$ cat src/rtl/filter_ctl_pkg.sv
// Shared sizes and FSM state encoding for the filter row controller.
package filter_ctl_pkg;

  localparam int unsigned SIZE_W_WD = 10;
  localparam int unsigned SIZE_H_WD = 10;

  typedef enum logic [2:0] {
    ST_IDLE = 3'd0,
    ST_CHK  = 3'd1,
    ST_KICK = 3'd2,
    ST_OPT  = 3'd3,
    ST_WAIT = 3'd4
  } state_e;

endpackage

$ cat src/rtl/filter_ctl.sv
// Row sequencer for the filter datapath: checks FIFO headroom, kicks each row,
// streams w pixels from the source FIFO and tracks row/bank/error state per frame.
module filter_ctl
  import filter_ctl_pkg::*;
#(
  parameter int unsigned FLT_OVH = 1
) (
  input  logic                 clk,
  input  logic                 rstn,
  input  logic [SIZE_W_WD-1:0] cfg_w_i,
  input  logic [SIZE_H_WD-1:0] cfg_h_i,
  input  logic                 frm_start_i,
  output logic                 frm_done_o,
  output logic                 busy_o,
  input  logic [SIZE_W_WD:0]   src_lvl_i,
  input  logic [SIZE_W_WD:0]   dst_spc_i,
  output logic                 src_rd_val_o,
  output logic                 flt_start_o,
  input  logic                 flt_done_i,
  input  logic [SIZE_H_WD-1:0] flt_cnt_h_i,
  output logic                 bank_o,
  output logic [SIZE_H_WD-1:0] row_cnt_o,
  output logic                 err_o
);

  state_e               state_q, state_d;
  logic [SIZE_W_WD-1:0] w_q, w_d;
  logic [SIZE_H_WD-1:0] h_q, h_d;
  logic [SIZE_H_WD-1:0] row_q, row_d;
  logic [SIZE_W_WD-1:0] opt_cnt_q, opt_cnt_d;
  logic                 bank_q, bank_d;
  logic                 err_q, err_d;
  logic                 busy_q, busy_d;
  logic                 frm_done, flt_start, src_rd_val;
  logic [SIZE_W_WD:0]   need_spc;
  logic                 last_row;

  // One extra bit keeps w + overhead from wrapping at the maximum width.
  assign need_spc = {1'b0, w_q} + (SIZE_W_WD + 1)'(FLT_OVH);
  assign last_row = (row_q == h_q - SIZE_H_WD'(1));

  always_comb begin
    state_d    = state_q;
    w_d        = w_q;
    h_d        = h_q;
    row_d      = row_q;
    opt_cnt_d  = opt_cnt_q;
    bank_d     = bank_q;
    err_d      = err_q;
    busy_d     = busy_q;
    frm_done   = 1'b0;
    flt_start  = 1'b0;
    src_rd_val = 1'b0;

    unique case (state_q)
      ST_IDLE: begin
        if (frm_start_i) begin
          w_d       = cfg_w_i;
          h_d       = cfg_h_i;
          row_d     = '0;
          opt_cnt_d = '0;
          bank_d    = 1'b0;
          err_d     = 1'b0;
          state_d   = ST_CHK;
        end
      end
      ST_CHK: begin
        if (w_q == '0 || h_q == '0) begin
          err_d    = 1'b1;
          frm_done = 1'b1;
          state_d  = ST_IDLE;
        end else if (src_lvl_i >= {1'b0, w_q} && dst_spc_i >= need_spc) begin
          state_d = ST_KICK;
        end
      end
      ST_KICK: begin
        flt_start = 1'b1;
        state_d   = ST_OPT;
      end
      ST_OPT: begin
        src_rd_val = 1'b1;
        if (opt_cnt_q == w_q - SIZE_W_WD'(1)) begin
          opt_cnt_d = '0;
          state_d   = ST_WAIT;
        end else begin
          opt_cnt_d = opt_cnt_q + SIZE_W_WD'(1);
        end
      end
      ST_WAIT: begin
        if (flt_done_i) begin
          if (flt_cnt_h_i != row_q) err_d = 1'b1;
          if (last_row) begin
            frm_done = 1'b1;
            row_d    = '0;
            bank_d   = 1'b0;
            state_d  = ST_IDLE;
          end else begin
            row_d   = row_q + SIZE_H_WD'(1);
            bank_d  = ~bank_q;
            state_d = ST_CHK;
          end
        end
      end
      default: state_d = ST_IDLE;
    endcase

    // A row-done outside WAIT is a protocol error; it overrides the clear on start.
    if (flt_done_i && state_q != ST_WAIT) err_d = 1'b1;

    busy_d = (state_d != ST_IDLE);
  end

  always_ff @(posedge clk or negedge rstn) begin
    if (!rstn) begin
      state_q   <= ST_IDLE;
      w_q       <= '0;
      h_q       <= '0;
      row_q     <= '0;
      opt_cnt_q <= '0;
      bank_q    <= 1'b0;
      err_q     <= 1'b0;
      busy_q    <= 1'b0;
    end else begin
      state_q   <= state_d;
      w_q       <= w_d;
      h_q       <= h_d;
      row_q     <= row_d;
      opt_cnt_q <= opt_cnt_d;
      bank_q    <= bank_d;
      err_q     <= err_d;
      busy_q    <= busy_d;
    end
  end

  assign frm_done_o   = frm_done;
  assign flt_start_o  = flt_start;
  assign src_rd_val_o = src_rd_val;
  assign busy_o       = busy_q;
  assign bank_o       = bank_q;
  assign row_cnt_o    = row_q;
  assign err_o        = err_q;

endmodule
$ cat config.mk
export PLATFORM = asap7
export DESIGN_NAME = filter_ctl
export DESIGN_NICKNAME = d
export VERILOG_FILES = /design/src/rtl/filter_ctl_pkg.sv /design/src/rtl/filter_ctl.sv
export SDC_FILE = /design/constraint.sdc
export NUM_CORES = 1
export LEC_CHECK = 0
export BUFFER_PORTS_ARGS = -buffer_cell BUFx2_ASAP7_75t_R
export CAP_MARGIN = 20
export CORE_UTILIZATION = 30
export CORNER = TC
export DETAILED_ROUTE_END_ITERATION = 8
export HOLD_SLACK_MARGIN = 5.0
export PLACE_DENSITY_LB_ADDON = 0.1
export SYNTH_ARGS = -nofsm -noshare
export SYNTH_HDL_FRONTEND = slang
export SYNTH_SLANG_ARGS = --single-unit
$ cat constraint.sdc
# times in ps, capacitances in fF
create_clock -name clk -period 746 [get_ports clk]
set_input_delay 37.3 -clock clk [delete_from_list [all_inputs] [get_ports clk]]
set_output_delay 37.3 -clock clk [all_outputs]
set_load 2 [all_outputs]
[After elaboration in Yosys (flattened, before gate mapping)]
Index checks and enable logic that the tools add are counted.
Widths: inputs -> output; s select.
Storage, ports and cells
  register bits: 46
  input bits: 56
  word-level logic and storage cells: 72
Cells by class
  add/sub/neg operators: 5
  $lt $le $gt $ge: 2
  equal/unequal tests: 14
  multiplexer cells: 28
  bitwise operators: 1
  reductions and logical operators: 14
Operators with widths (number)
  $mux 10: 4
  $pmux 10 s2: 2
  $add 10x1->10 const B: 2
  $eq 10x10->1: 2
  $logic_not 10->1: 2
  $sub 10x1->10 const B: 2
  $mux 3: 5
  $ne 3x3->1 const B: 5
  $pmux 3 s5: 1
  $mux 1: 13
  $add 10x1->11 const B: 1
  $ge 11x10->1: 1
  $ge 11x11->1: 1
  $ne 10x10->1: 1
  $eq 3x2->1 const B: 2
  $reduce_and 5->1: 1
  $ne 2x2->1 const B: 2
  $pmux 1 s2: 2
  $reduce_and 2->1: 2
  $reduce_bool 2->1: 2
  $reduce_bool 4->1: 1
  $eq 3x1->1 const B: 1
  $eq 3x3->1 const B: 1
  $logic_not 3->1: 1
  6 further kinds: 7

[Longest topological paths before layout]
Gate-level depths: netlist of run 1.
  depth in word-level cells: 7
  depth in mapped cells: 8
  mapped depth without buffers: 7

[Worst setup path after synthesis of run 1]
Ideal clock, no wire load.
  path type: register to register
  start: reg w_q[3]
  end: reg opt_cnt_q[2]
  arrival time: 339.0 ps
  slack: 398.9 ps
  stages on the path, launching flop included: 8
  path through: DFFASRHQNx1 > AND5x2 > AND3x1 > XNOR2x2 > OR5x2 > OR2x6 > OA21x2 > AND2x2
Between the ends
  word-level cells in the longest chain between the ends: 4
RTL lines
  start, declared: line filter_ctl.sv:27  | logic [SIZE_W_WD-1:0] w_q, w_d;
  start signal, assigned: line filter_ctl.sv:125  | w_q <= w_d;
  $sub 10x1->10: line filter_ctl.sv:82  | if (opt_cnt_q == w_q - SIZE_W_WD'(1)) begin
  $eq 10x10->1: line filter_ctl.sv:82
  $mux 10: line filter_ctl.sv:82
  $pmux 10 s2: line filter_ctl.sv:55  | unique case (state_q)
  end signal, assigned: line filter_ctl.sv:128  | opt_cnt_q <= opt_cnt_d;
  end, declared: line filter_ctl.sv:30  | logic [SIZE_W_WD-1:0] opt_cnt_q, opt_cnt_d;
No other way between the ends.
A chain may end at the register's enable or synchronous reset.

[Final worst setup path of run 1]
  start: reg h_q[0]
  end: out frm_done_o
Between the ends
  word-level cells in the longest chain between the ends: 5
  elaborated cells on any way between the ends: 8
RTL lines
  start, declared: line filter_ctl.sv:28  | logic [SIZE_H_WD-1:0] h_q, h_d;
  start signal, assigned: line filter_ctl.sv:117  | h_q <= '0;
  start signal, assigned: line filter_ctl.sv:126  | h_q <= h_d;
  $sub 10x1->10: line filter_ctl.sv:40  | assign last_row = (row_q == h_q - SIZE_H_WD'(1));
  $eq 10x10->1: line filter_ctl.sv:40
  $mux 1: line filter_ctl.sv:92  | if (last_row) begin
  $mux 1: line filter_ctl.sv:90  | if (flt_done_i) begin
  $pmux 1 s2 *: line filter_ctl.sv:55
  end, declared: line filter_ctl.sv:13  | output logic frm_done_o,
Every way passes the cells marked *; elsewhere a longest branch is shown, timed or not.

==> results of run 1 <==
[worst max path at each step]
stage                     from           end  slack (ps)
floorplan               w_q[3]  opt_cnt_q[2]         399
global placement    state_q[2]  row_cnt_o[8]         322
detailed placement  state_q[2]  row_cnt_o[8]         317
CTS                 state_q[2]  row_cnt_o[8]         313
global route            h_q[0]    frm_done_o         298
finish                  h_q[0]    frm_done_o         316
[metal layers]
layer	global-route usage	part of all wire	vias up
M7	0	0	-
M6	0	0	0
M5	0.0194	0.043	0
M4	0.0164	0.048	52
M3	0.116	0.47	173
M2	0.144	0.44	2284
M1	-	-	1610
[cell usage in the layout (no fill, tap or decap), drive strengths merged, types with 4 or more instances in the layout]
cell type and instances:
OA211 7, OAI21 13, OA21 6, OR4 6
OR2 14, AND5 8, AND4 11, DFFASRHQN 46
OR3 17, NAND2 17, AND2 19, XOR2 23
AOI21 7, OA22 4, AOI22 4, INV 29
BUF 99, AND3 26, XNOR2 23, AO21 34
OR5 9, NOR2 27, AO221 5, NAND3 4
TIEHI 46
[state kept, by name, indices dropped and copies added (netlist names)]
| register | count |
|---|---|
| state_q | 3 |
| w_q | 10 |
| opt_cnt_q | 10 |
| row_cnt_o | 10 |
| bank_o | 1 |
| busy_o | 1 |
| h_q | 10 |
| err_o | 1 |
[final cells by class]
type | instances | share of cell area
inverters | 29 | 0.0192
well taps | 100 | 0.0442
multi-input cells | 300 | 0.526
flip-flops and latches | 46 | 0.264
tie cells | 46 | 0.0305
clock buffers | 8 | 0.0146
repair buffers | 91 | 0.101
[power by group]
group	switching (mW)	internal, mW
Combinational	0.112	0.163
Sequential	0.0674	0.110
Clock	0.0238	0.0236
Total	0.203	0.297
[cell families (layout without fill, tap and decap cells)]
logic type | Yosys count | in the layout | synth area share
buffers and inverters | 50 | 128 | 0.0608
flip-flops | 46 | 46 | 0.314
other | 1 | 46 | 0.000787
XOR/XNOR | 46 | 46 | 0.133
AND/OR/NAND/NOR | 160 | 160 | 0.289
AO/OA/AOI/OAI | 94 | 94 | 0.203
[worst max-delay path: cells and delay by family, from the launching register on]
kind	cells	cell delay (ps)
flops	1	88
simple gates	4	157
buf+inv	1	21
compound gates	1	24
xor+xnor	1	41
==> flow_summary.toml, run 1 <==
[detailed_routing]
vias_per_cell = 6.64
vias = 4119
wl_m2_um = 529
dr.pass1.iters = 3
drc = 0
dr_wl_m4_um = 58
drt_iter0_markers = 66
ant_nets = 0
drt-total-wl_mm = 1.20
dr_wl_m3_um = 558
wl_per_cell_um = 1.93

[clock_tree]
cts_hold_buf = 19
clkTransAtPathRegs_ps = 27
ctsResizeCount = 0
clockBufferDepth = 2
cts_buffers = 5
clk-insertion-delay-late_ps = 59
cts_tree = "built"
cts_max_level = 2
root_buffer = "BUFx4"
cts.sinks = 46
postCtsSetupBuffers = 0

[finish]
diodes = 0
final_util = 0.361
register_area_um2 = 17.4
nFillCells = 886
drive_gt1_frac = 0.412
area_growth_syn_to_layout_pct = 18.7
final_cells = 620
multiInputGateArea_um2 = 34.7
nNetsFinal = 575
stdcell_area_um2 = 66.0

[worst_setup_path]
worst-r2r-cell-count = 7
cp_data_arrival_time_ps = 393
rr_endpoint = "row_cnt_o[8]"
rrSetupSlack_ps = 322
slowest_delay_ps = 88
regToRegStartpoint = "state_q[2]"
crit_path_end_kind = "output pin"
cp_slowest_cell = "DFFASRHQNx1"
crit_chain = "AND5x2, AND5x1, XNOR2x2, NOR2x1, AND5x1, OA21x2, BUFx2"
worstPathMaxFanout = 6
critPathLaunchType = "register"
crit_path_frequent_cell = "AND5x1"
worst_ep_required_time_ps = 709
crit_type = "reg2out"

[grt]
grt_max_degree = 47
grt_pass1_wl_mm = 1.89
grt_overflow = 0
first_global_vias = 3860
grtUsageTotal = 0.0605

[yosys]
ys_warn_count = 1
synth_area_leader_cell = "DFFASRHQNx1"
syn-cell-area_um2 = 55.6
post-synth-top-count-cell = "DFFASRHQNx1"
ys_ff_latch = 46
syn_avg_cell_area_um2 = 0.140
ys_seq_area_frac = 0.314
syn-instance-count = 397
synth_area_leaders = "DFFASRHQNx1 31%, XNOR2x2 6.6%, XOR2x2 6.6%"
synth_common_cells = "46 x DFFASRHQNx1, 32 x AO21x1, 29 x INVx1"
synth_top_area_frac = 0.314
ys_types = 48
synth_ff_type = "DFFASRHQNx1"
synthArstFlopShare = 1.00

[sta]
fin_crit_sh = 0.576
holdWs_ps = 11.4
tightest_slew_ps = 218
fmax_mhz = 2330
finalHoldViolCount = 0
tns_ps = 0
finalSetupViolations = 0
rsz0062_at_grt = "false"
finClkSkew_ps = 4.10
slew-limit-headroom = 0.319
fin_crit_ps = 430
drv_slew = 0
worst_slack_ps = 316

[power]
p_per_area_nw_per_um2 = 7590
peakVddDrop_mv = 1.24
power_leakage_nw = 44.8
power_uw = 500

[outcome]
status = "completed"

[place]
routabilityCongestion = 0.536
dp_cells = 593
dpl_cell_area_um2 = 63.6
dpl.hpwl_um = 928
pre_cts_slack_ps = 317
io_buffers = 71

[run]
drv_cap = 0

[die]
start_util = 0.304
placementRows = 50
die_area_um2 = 244
coreArea_um2 = 183
die_x_um = 15.6
die-height_um = 15.6
ios = 72

[min_path]
holdPathEnd = "h_q[8]"
hold-path-cell-count = 3
min_from = "cfg_h_i[8]"
hold_path_class = "in2reg"
No activity file was read; power rests on OpenSTA's default activity.
==> run 2: changes to the inputs <==
==> constraint.sdc (replaced) <==
# times in ps, capacitances in fF
create_clock -name clk -period 391 [get_ports clk]
set_input_delay 19.55 -clock clk [delete_from_list [all_inputs] [get_ports clk]]
set_output_delay 19.55 -clock clk [all_outputs]
set_load 2 [all_outputs]
==> run 2 against run 1 <==
Register-to-register slack got worse by 300 ps. Final cell count rose by 8.2%. Sequential share of layout area fell by 1.7 points. Flip-flop and latch count did not move. Combinational power rose by 120%. Critical endpoint unchanged.
==> flow_summary.toml, run 2 (synthesis results as in run 1) <==
[outcome]
status = "completed"

[grt]
grt_max_degree = 47
grt_pass1_wl_mm = 1.95
first_global_vias = 4086
grtUsageTotal = 0.0618
grt_overflow = 0

[sta]
drv_slew = 0
slew-limit-headroom = 0.287
rsz0062_at_grt = "true"
fmax_mhz = 2600
fin_crit_sh = 0.984
tightest_slew_ps = 228
fin_crit_ps = 385
holdWs_ps = 9.02
finalSetupViolations = 0
finClkSkew_ps = 4.58
finalHoldViolCount = 0
tns_ps = 0
worst_slack_ps = 6.44

[worst_setup_path]
regToRegStartpoint = "w_q[2]"
worstPathMaxFanout = 3
worst_ep_required_time_ps = 371
crit_type = "reg2out"
crit_start = "h_q[0]"
critPathLaunchType = "register"
cp_data_arrival_time_ps = 365
crit_path_end_kind = "output pin"

[detailed_routing]
ant_nets = 0
drc = 0
wl_per_cell_um = 1.85
dr.pass1.iters = 3
drt-total-wl_mm = 1.24
vias_per_cell = 6.44
vias = 4324
drt_iter0_markers = 68

[power]
power_leakage_nw = 50.6
power_mw = 1.02
peakVddDrop_mv = 3.31
p_per_area_nw_per_um2 = 14500

[finish]
area_growth_syn_to_layout_pct = 26.7
drive_gt1_frac = 0.466
nNetsFinal = 626
final_common_cell = "BUFx2"
final_cells = 671
multiInputGateArea_um2 = 34.9
final_cell_mix = "112 x BUFx2, 46 x DFFASRHQNx1, 46 x TIEHIx1"
diodes = 0
register_area_um2 = 17.4
nFillCells = 954

[die]
coreArea_um2 = 183
die_area_um2 = 244
placementRows = 50
die_x_um = 15.6
ios = 72
start_util = 0.304
die-height_um = 15.6

[clock_tree]
cts_max_level = 2
clkTransAtPathRegs_ps = 27
cts.sinks = 46
root_buffer = "BUFx4"
cts_tree = "built"
clk-insertion-delay-late_ps = 60
clockBufferDepth = 2
cts_buffers = 5

[place]
io_buffers = 71
dpl.hpwl_um = 967
dp_cells = 611
routabilityCongestion = 0.538
pre_cts_slack_ps = 30.9

[min_path]
hold_path_class = "in2async"

[run]
drv_cap = 0
==> run 2: cell count changes in the layout (fill, tap and decap cells not counted) <==
cell    before  now
AND5x1       4    3
BUFx3        1   28
BUFx6f       0    2
INVx3        0    1
BUFx2       91  112
BUFx8        1    0
AND5x2       4    5
BUFx10       1    2
==> run 2: layer usage <==
metal,part of all wire,wire (µm),GRT usage
M2,0.44,549,0.149
M3,0.47,582,0.120
M4,0.048,60,0.0164
M5,0.039,48,0.0169
M6,0,0,0
M7,0,0,0
==> run 2: path summary, 6_finish.rpt <==
kind / to / slack [ps] / depth (start not counted)
max: frm_done_o / 6 / 8
min: bank_o / 9 / 2
max reg2reg: state_q[1] / 27 / 8
min reg2reg: bank_o / 69 / 1
max in group asynchronous: opt_cnt_q[8] / 328 / 2
min in group clk: w_q[8] / 9 / 4
==> run 2: final cells by class <==
| cell class | count | area share |
|---|---|---|
| tap | 100 | 0.0414 |
| inverter | 29 | 0.0180 |
| multi-input combinational | 300 | 0.496 |
| clock buffer | 7 | 0.0130 |
| clock inverter | 1 | 0.00103 |
| sequential | 46 | 0.248 |
| tie | 46 | 0.0286 |
| timing repair buffer | 142 | 0.155 |
==> run 2: what timing repair did <==
action,CTS,global route
setup buffers,10,0
endpoints found under the hold margin,33,0
resized for setup,3,0
hold buffers,42,0
pin swaps,7,3
endpoints found under the setup margin,1,1
==> run 2: stage by stage <==
stage	utilization	instance area, µm²
6_report	0.385	70.4
5_1_grt	0.385	70.4
4_1_cts	0.385	70.4
3_5_place_dp	0.357	65.3
3_3_place_gp	0.357	65.3
2_1_floorplan	-	57.6
==> run 2: report_power, final <==
group	internal, mW	total, mW	leakage (nW)	switching (mW)
Sequential	0.210	0.307	7.82	0.0974
Clock	0.0457	0.0929	1.29	0.0473
Combinational	0.359	0.620	41.5	0.260
==> run 2: critical path, stage by stage, from the launching register on <==
cell,delay (ps)
DFFASRHQNx1,74
BUFx3,29
NAND2x1,19
XNOR2x2,27
AO221x1,35
AND5x2,40
AND5x1,38
OA21x2,25
BUFx6f,17
==> run 3: changes to the inputs <==
--- a/config.mk
+++ b/config.mk
@@ -5,13 +5,15 @@
 export SDC_FILE = /design/constraint.sdc
 export NUM_CORES = 1
 export LEC_CHECK = 0
+export ABC_AREA = 1
 export BUFFER_PORTS_ARGS = -buffer_cell BUFx2_ASAP7_75t_R
 export CAP_MARGIN = 20
-export CORE_UTILIZATION = 30
+export CORE_UTILIZATION = 31
 export CORNER = TC
 export DETAILED_ROUTE_END_ITERATION = 8
 export HOLD_SLACK_MARGIN = 5.0
 export PLACE_DENSITY_LB_ADDON = 0.1
+export SLEW_MARGIN = 40
 export SYNTH_ARGS = -nofsm -noshare
 export SYNTH_HDL_FRONTEND = slang
 export SYNTH_SLANG_ARGS = --single-unit
==> run 3 against run 2 <==
Sequential share of layout area down 2.6 points. Fmax up 2.3%. Sequential power down 15%. Design area increased by 12%. Power is 15% higher. Worst setup slack improved by 8.8 ps. Global-route usage about the same. Critical path type unchanged. Via count is 1.6% higher. Clock power decreased by 1%.
==> flow_summary.toml, run 3 <==
[worst_setup_path]
slowest_delay_ps = 67
worst_ep_required_time_ps = 371
cp_slowest_cell = "DFFASRHQNx1"
worstPathMaxFanout = 4
cp_data_arrival_time_ps = 356
worst-r2r-cell-count = 11
crit_path_end_kind = "output pin"
critPathTopFamily = "simple AND/OR/NAND/NOR gates"
cp_num_cells = 10
critPathLaunchType = "register"
crit_type = "reg2out"
crit_buf_inv = 2
crit_path_frequent_cell = "NAND2x1"
crit_chain = "NAND2x1, NOR2x1, NAND3x1, XOR2x2, NAND2x1, AOI21x1, NAND2x1, INVx1, AO32x1, BUFx3"

[detailed_routing]
vias_per_cell = 5.64
drt_iter0_markers = 43
drc = 0
wl_per_cell_um = 1.63
vias = 4395
dr.pass1.iters = 4
ant_nets = 0
drt-total-wl_mm = 1.27

[yosys]
ys_warn_count = 1
syn-instance-count = 492
synth_top_area_frac = 0.276
synth_common_cells = "68 x INVx1, 68 x NOR2x1, 53 x XOR2x2"
synth_area_leader_cell = "DFFASRHQNx1"
synth_ff_type = "DFFASRHQNx1"
syn-cell-area_um2 = 63.3
ys_types = 35
synthArstFlopShare = 1.00
synth_area_leaders = "DFFASRHQNx1 28%, XOR2x2 13%, NOR2x1 9.4%"
ys_ff_latch = 46
syn_avg_cell_area_um2 = 0.129
ys_seq_area_frac = 0.276

[die]
die-height_um = 16.3
ios = 72
die_area_um2 = 265
placementRows = 52
die_x_um = 16.3
coreArea_um2 = 200
start_util = 0.316

[sta]
rsz0062_at_grt = "true"
tightest_slew_ps = 148
finalSetupViolations = 0
finClkSkew_ps = 3.46
fin_crit_ps = 376
finalHoldViolCount = 0
slew-limit-headroom = 0.537
drv_slew = 0
worst_slack_ps = 15.2
fin_crit_sh = 0.961
fmax_mhz = 2660

[finish]
nFillCells = 1096
final_common_cell = "BUFx2"
final_cell_mix = "111 x BUFx2, 68 x NOR2x1, 67 x INVx1"
final_util = 0.393
stdcell_area_um2 = 78.6
diodes = 0
nNetsFinal = 731
register_area_um2 = 17.4
drive_gt1_frac = 0.387
multiInputGateArea_um2 = 40.8
area_growth_syn_to_layout_pct = 24.3
final_cells = 779

[place]
dp_cells = 714
io_buffers = 71
dpl_cell_area_um2 = 73.2
routabilityCongestion = 0.576
pre_cts_slack_ps = 16.5
dpl.hpwl_mm = 1.05

[power]
p_per_area_nw_per_um2 = 14900
p_sw_frac = 0.463
p_switching_uw = 544
power_frac_seq = 0.223
p_int_uw = 631
pwr-share-comb = 0.699
power_mw = 1.17
power_leakage_nw = 55.3
clock_power_share = 0.078
peakVddDrop_mv = 2.67

[clock_tree]
cts_tree = "built"
root_buffer = "BUFx4"
cts.sinks = 46
clockBufferDepth = 2
cts_buffers = 5
cts_max_level = 2
clk-insertion-delay-late_ps = 60
clkTransAtPathRegs_ps = 27

[run]
drv_cap = 0

[grt]
first_global_vias = 4430
grt_overflow = 0
grt_pass1_wl_mm = 2.09
grtUsageTotal = 0.0614
grt_max_degree = 47

[min_path]
hold_path_class = "in2reg"
hold-path-cell-count = 4

[outcome]
status = "completed"
run 3: cell families after synthesis:
family	Yosys count	share of synthesized area
adder cells (fa/ha/maj)	5	0.0104
flip-flops	46	0.276
other	1	0.000691
buffers and inverters	87	0.0793
XOR/XNOR	63	0.161
AND/OR/NAND/NOR	195	0.311
AO/OA/AOI/OAI	95	0.162
run 3: final timing paths:
check | startpoint | endpoint | slack (ps)
min in group asynchronous | rstn | opt_cnt_q[4] | 10
worst max-delay path | h_q[1] | frm_done_o | 15
worst min-delay path | cfg_h_i[3] | h_q[3] | 10
worst max register to register | w_q[5] | state_q[0] | 29
worst min register to register | opt_cnt_q[8] | opt_cnt_q[8] | 64
max in group asynchronous | rstn | bank_o | 348
run 3: through the flow:
step,setup TNS [ps],hold WS (ps)
floorplan,0,-1.61
CTS,0,6.66
detailed placement,0,44.4
global route,-0.936,5.92
global placement,0,44.2
finish,0,9.83
run 3: layout make-up:
cell class | count | share of cell area
inverter | 71 | 0.0408
timing repair buffer | 147 | 0.143
sequential | 46 | 0.222
multi-input combinational | 358 | 0.519
tap | 104 | 0.0386
tie | 46 | 0.0256
clock buffer | 7 | 0.0117
run 3: layer usage:
metal  wire length (µm)  track usage  share of wire
M6                    0            0              0
M3                  604        0.122           0.48
M5                   62       0.0218          0.049
M2                  554        0.140           0.44
M7                    0            0              0
M4                   47       0.0153          0.037
run 3: power groups by stage:
stage | logic, mW | registers, mW | clock network [mW]
5_1_grt | 0.867 | 0.267 | 0.0988
2_1_floorplan | 0.720 | 0.247 | 0
3_5_place_dp | 0.777 | 0.277 | 0
3_3_place_gp | 0.773 | 0.277 | 0
4_1_cts | 0.802 | 0.269 | 0.0945
6_report | 0.821 | 0.261 | 0.0920
run 3: timing repair:
action	4_1_cts	5_1_grt
setup buffers	5	10
setup endpoints to repair	1	3
endpoints found under the hold margin	67	0
hold buffers	43	0
gates resized for setup	0	2
pin swaps	2	1
run 3: tightest hold or removal path, cell delays in order:
cell and delay (ps):
BUFx2 15, BUFx2 17, BUFx2 17, AO21x1 19
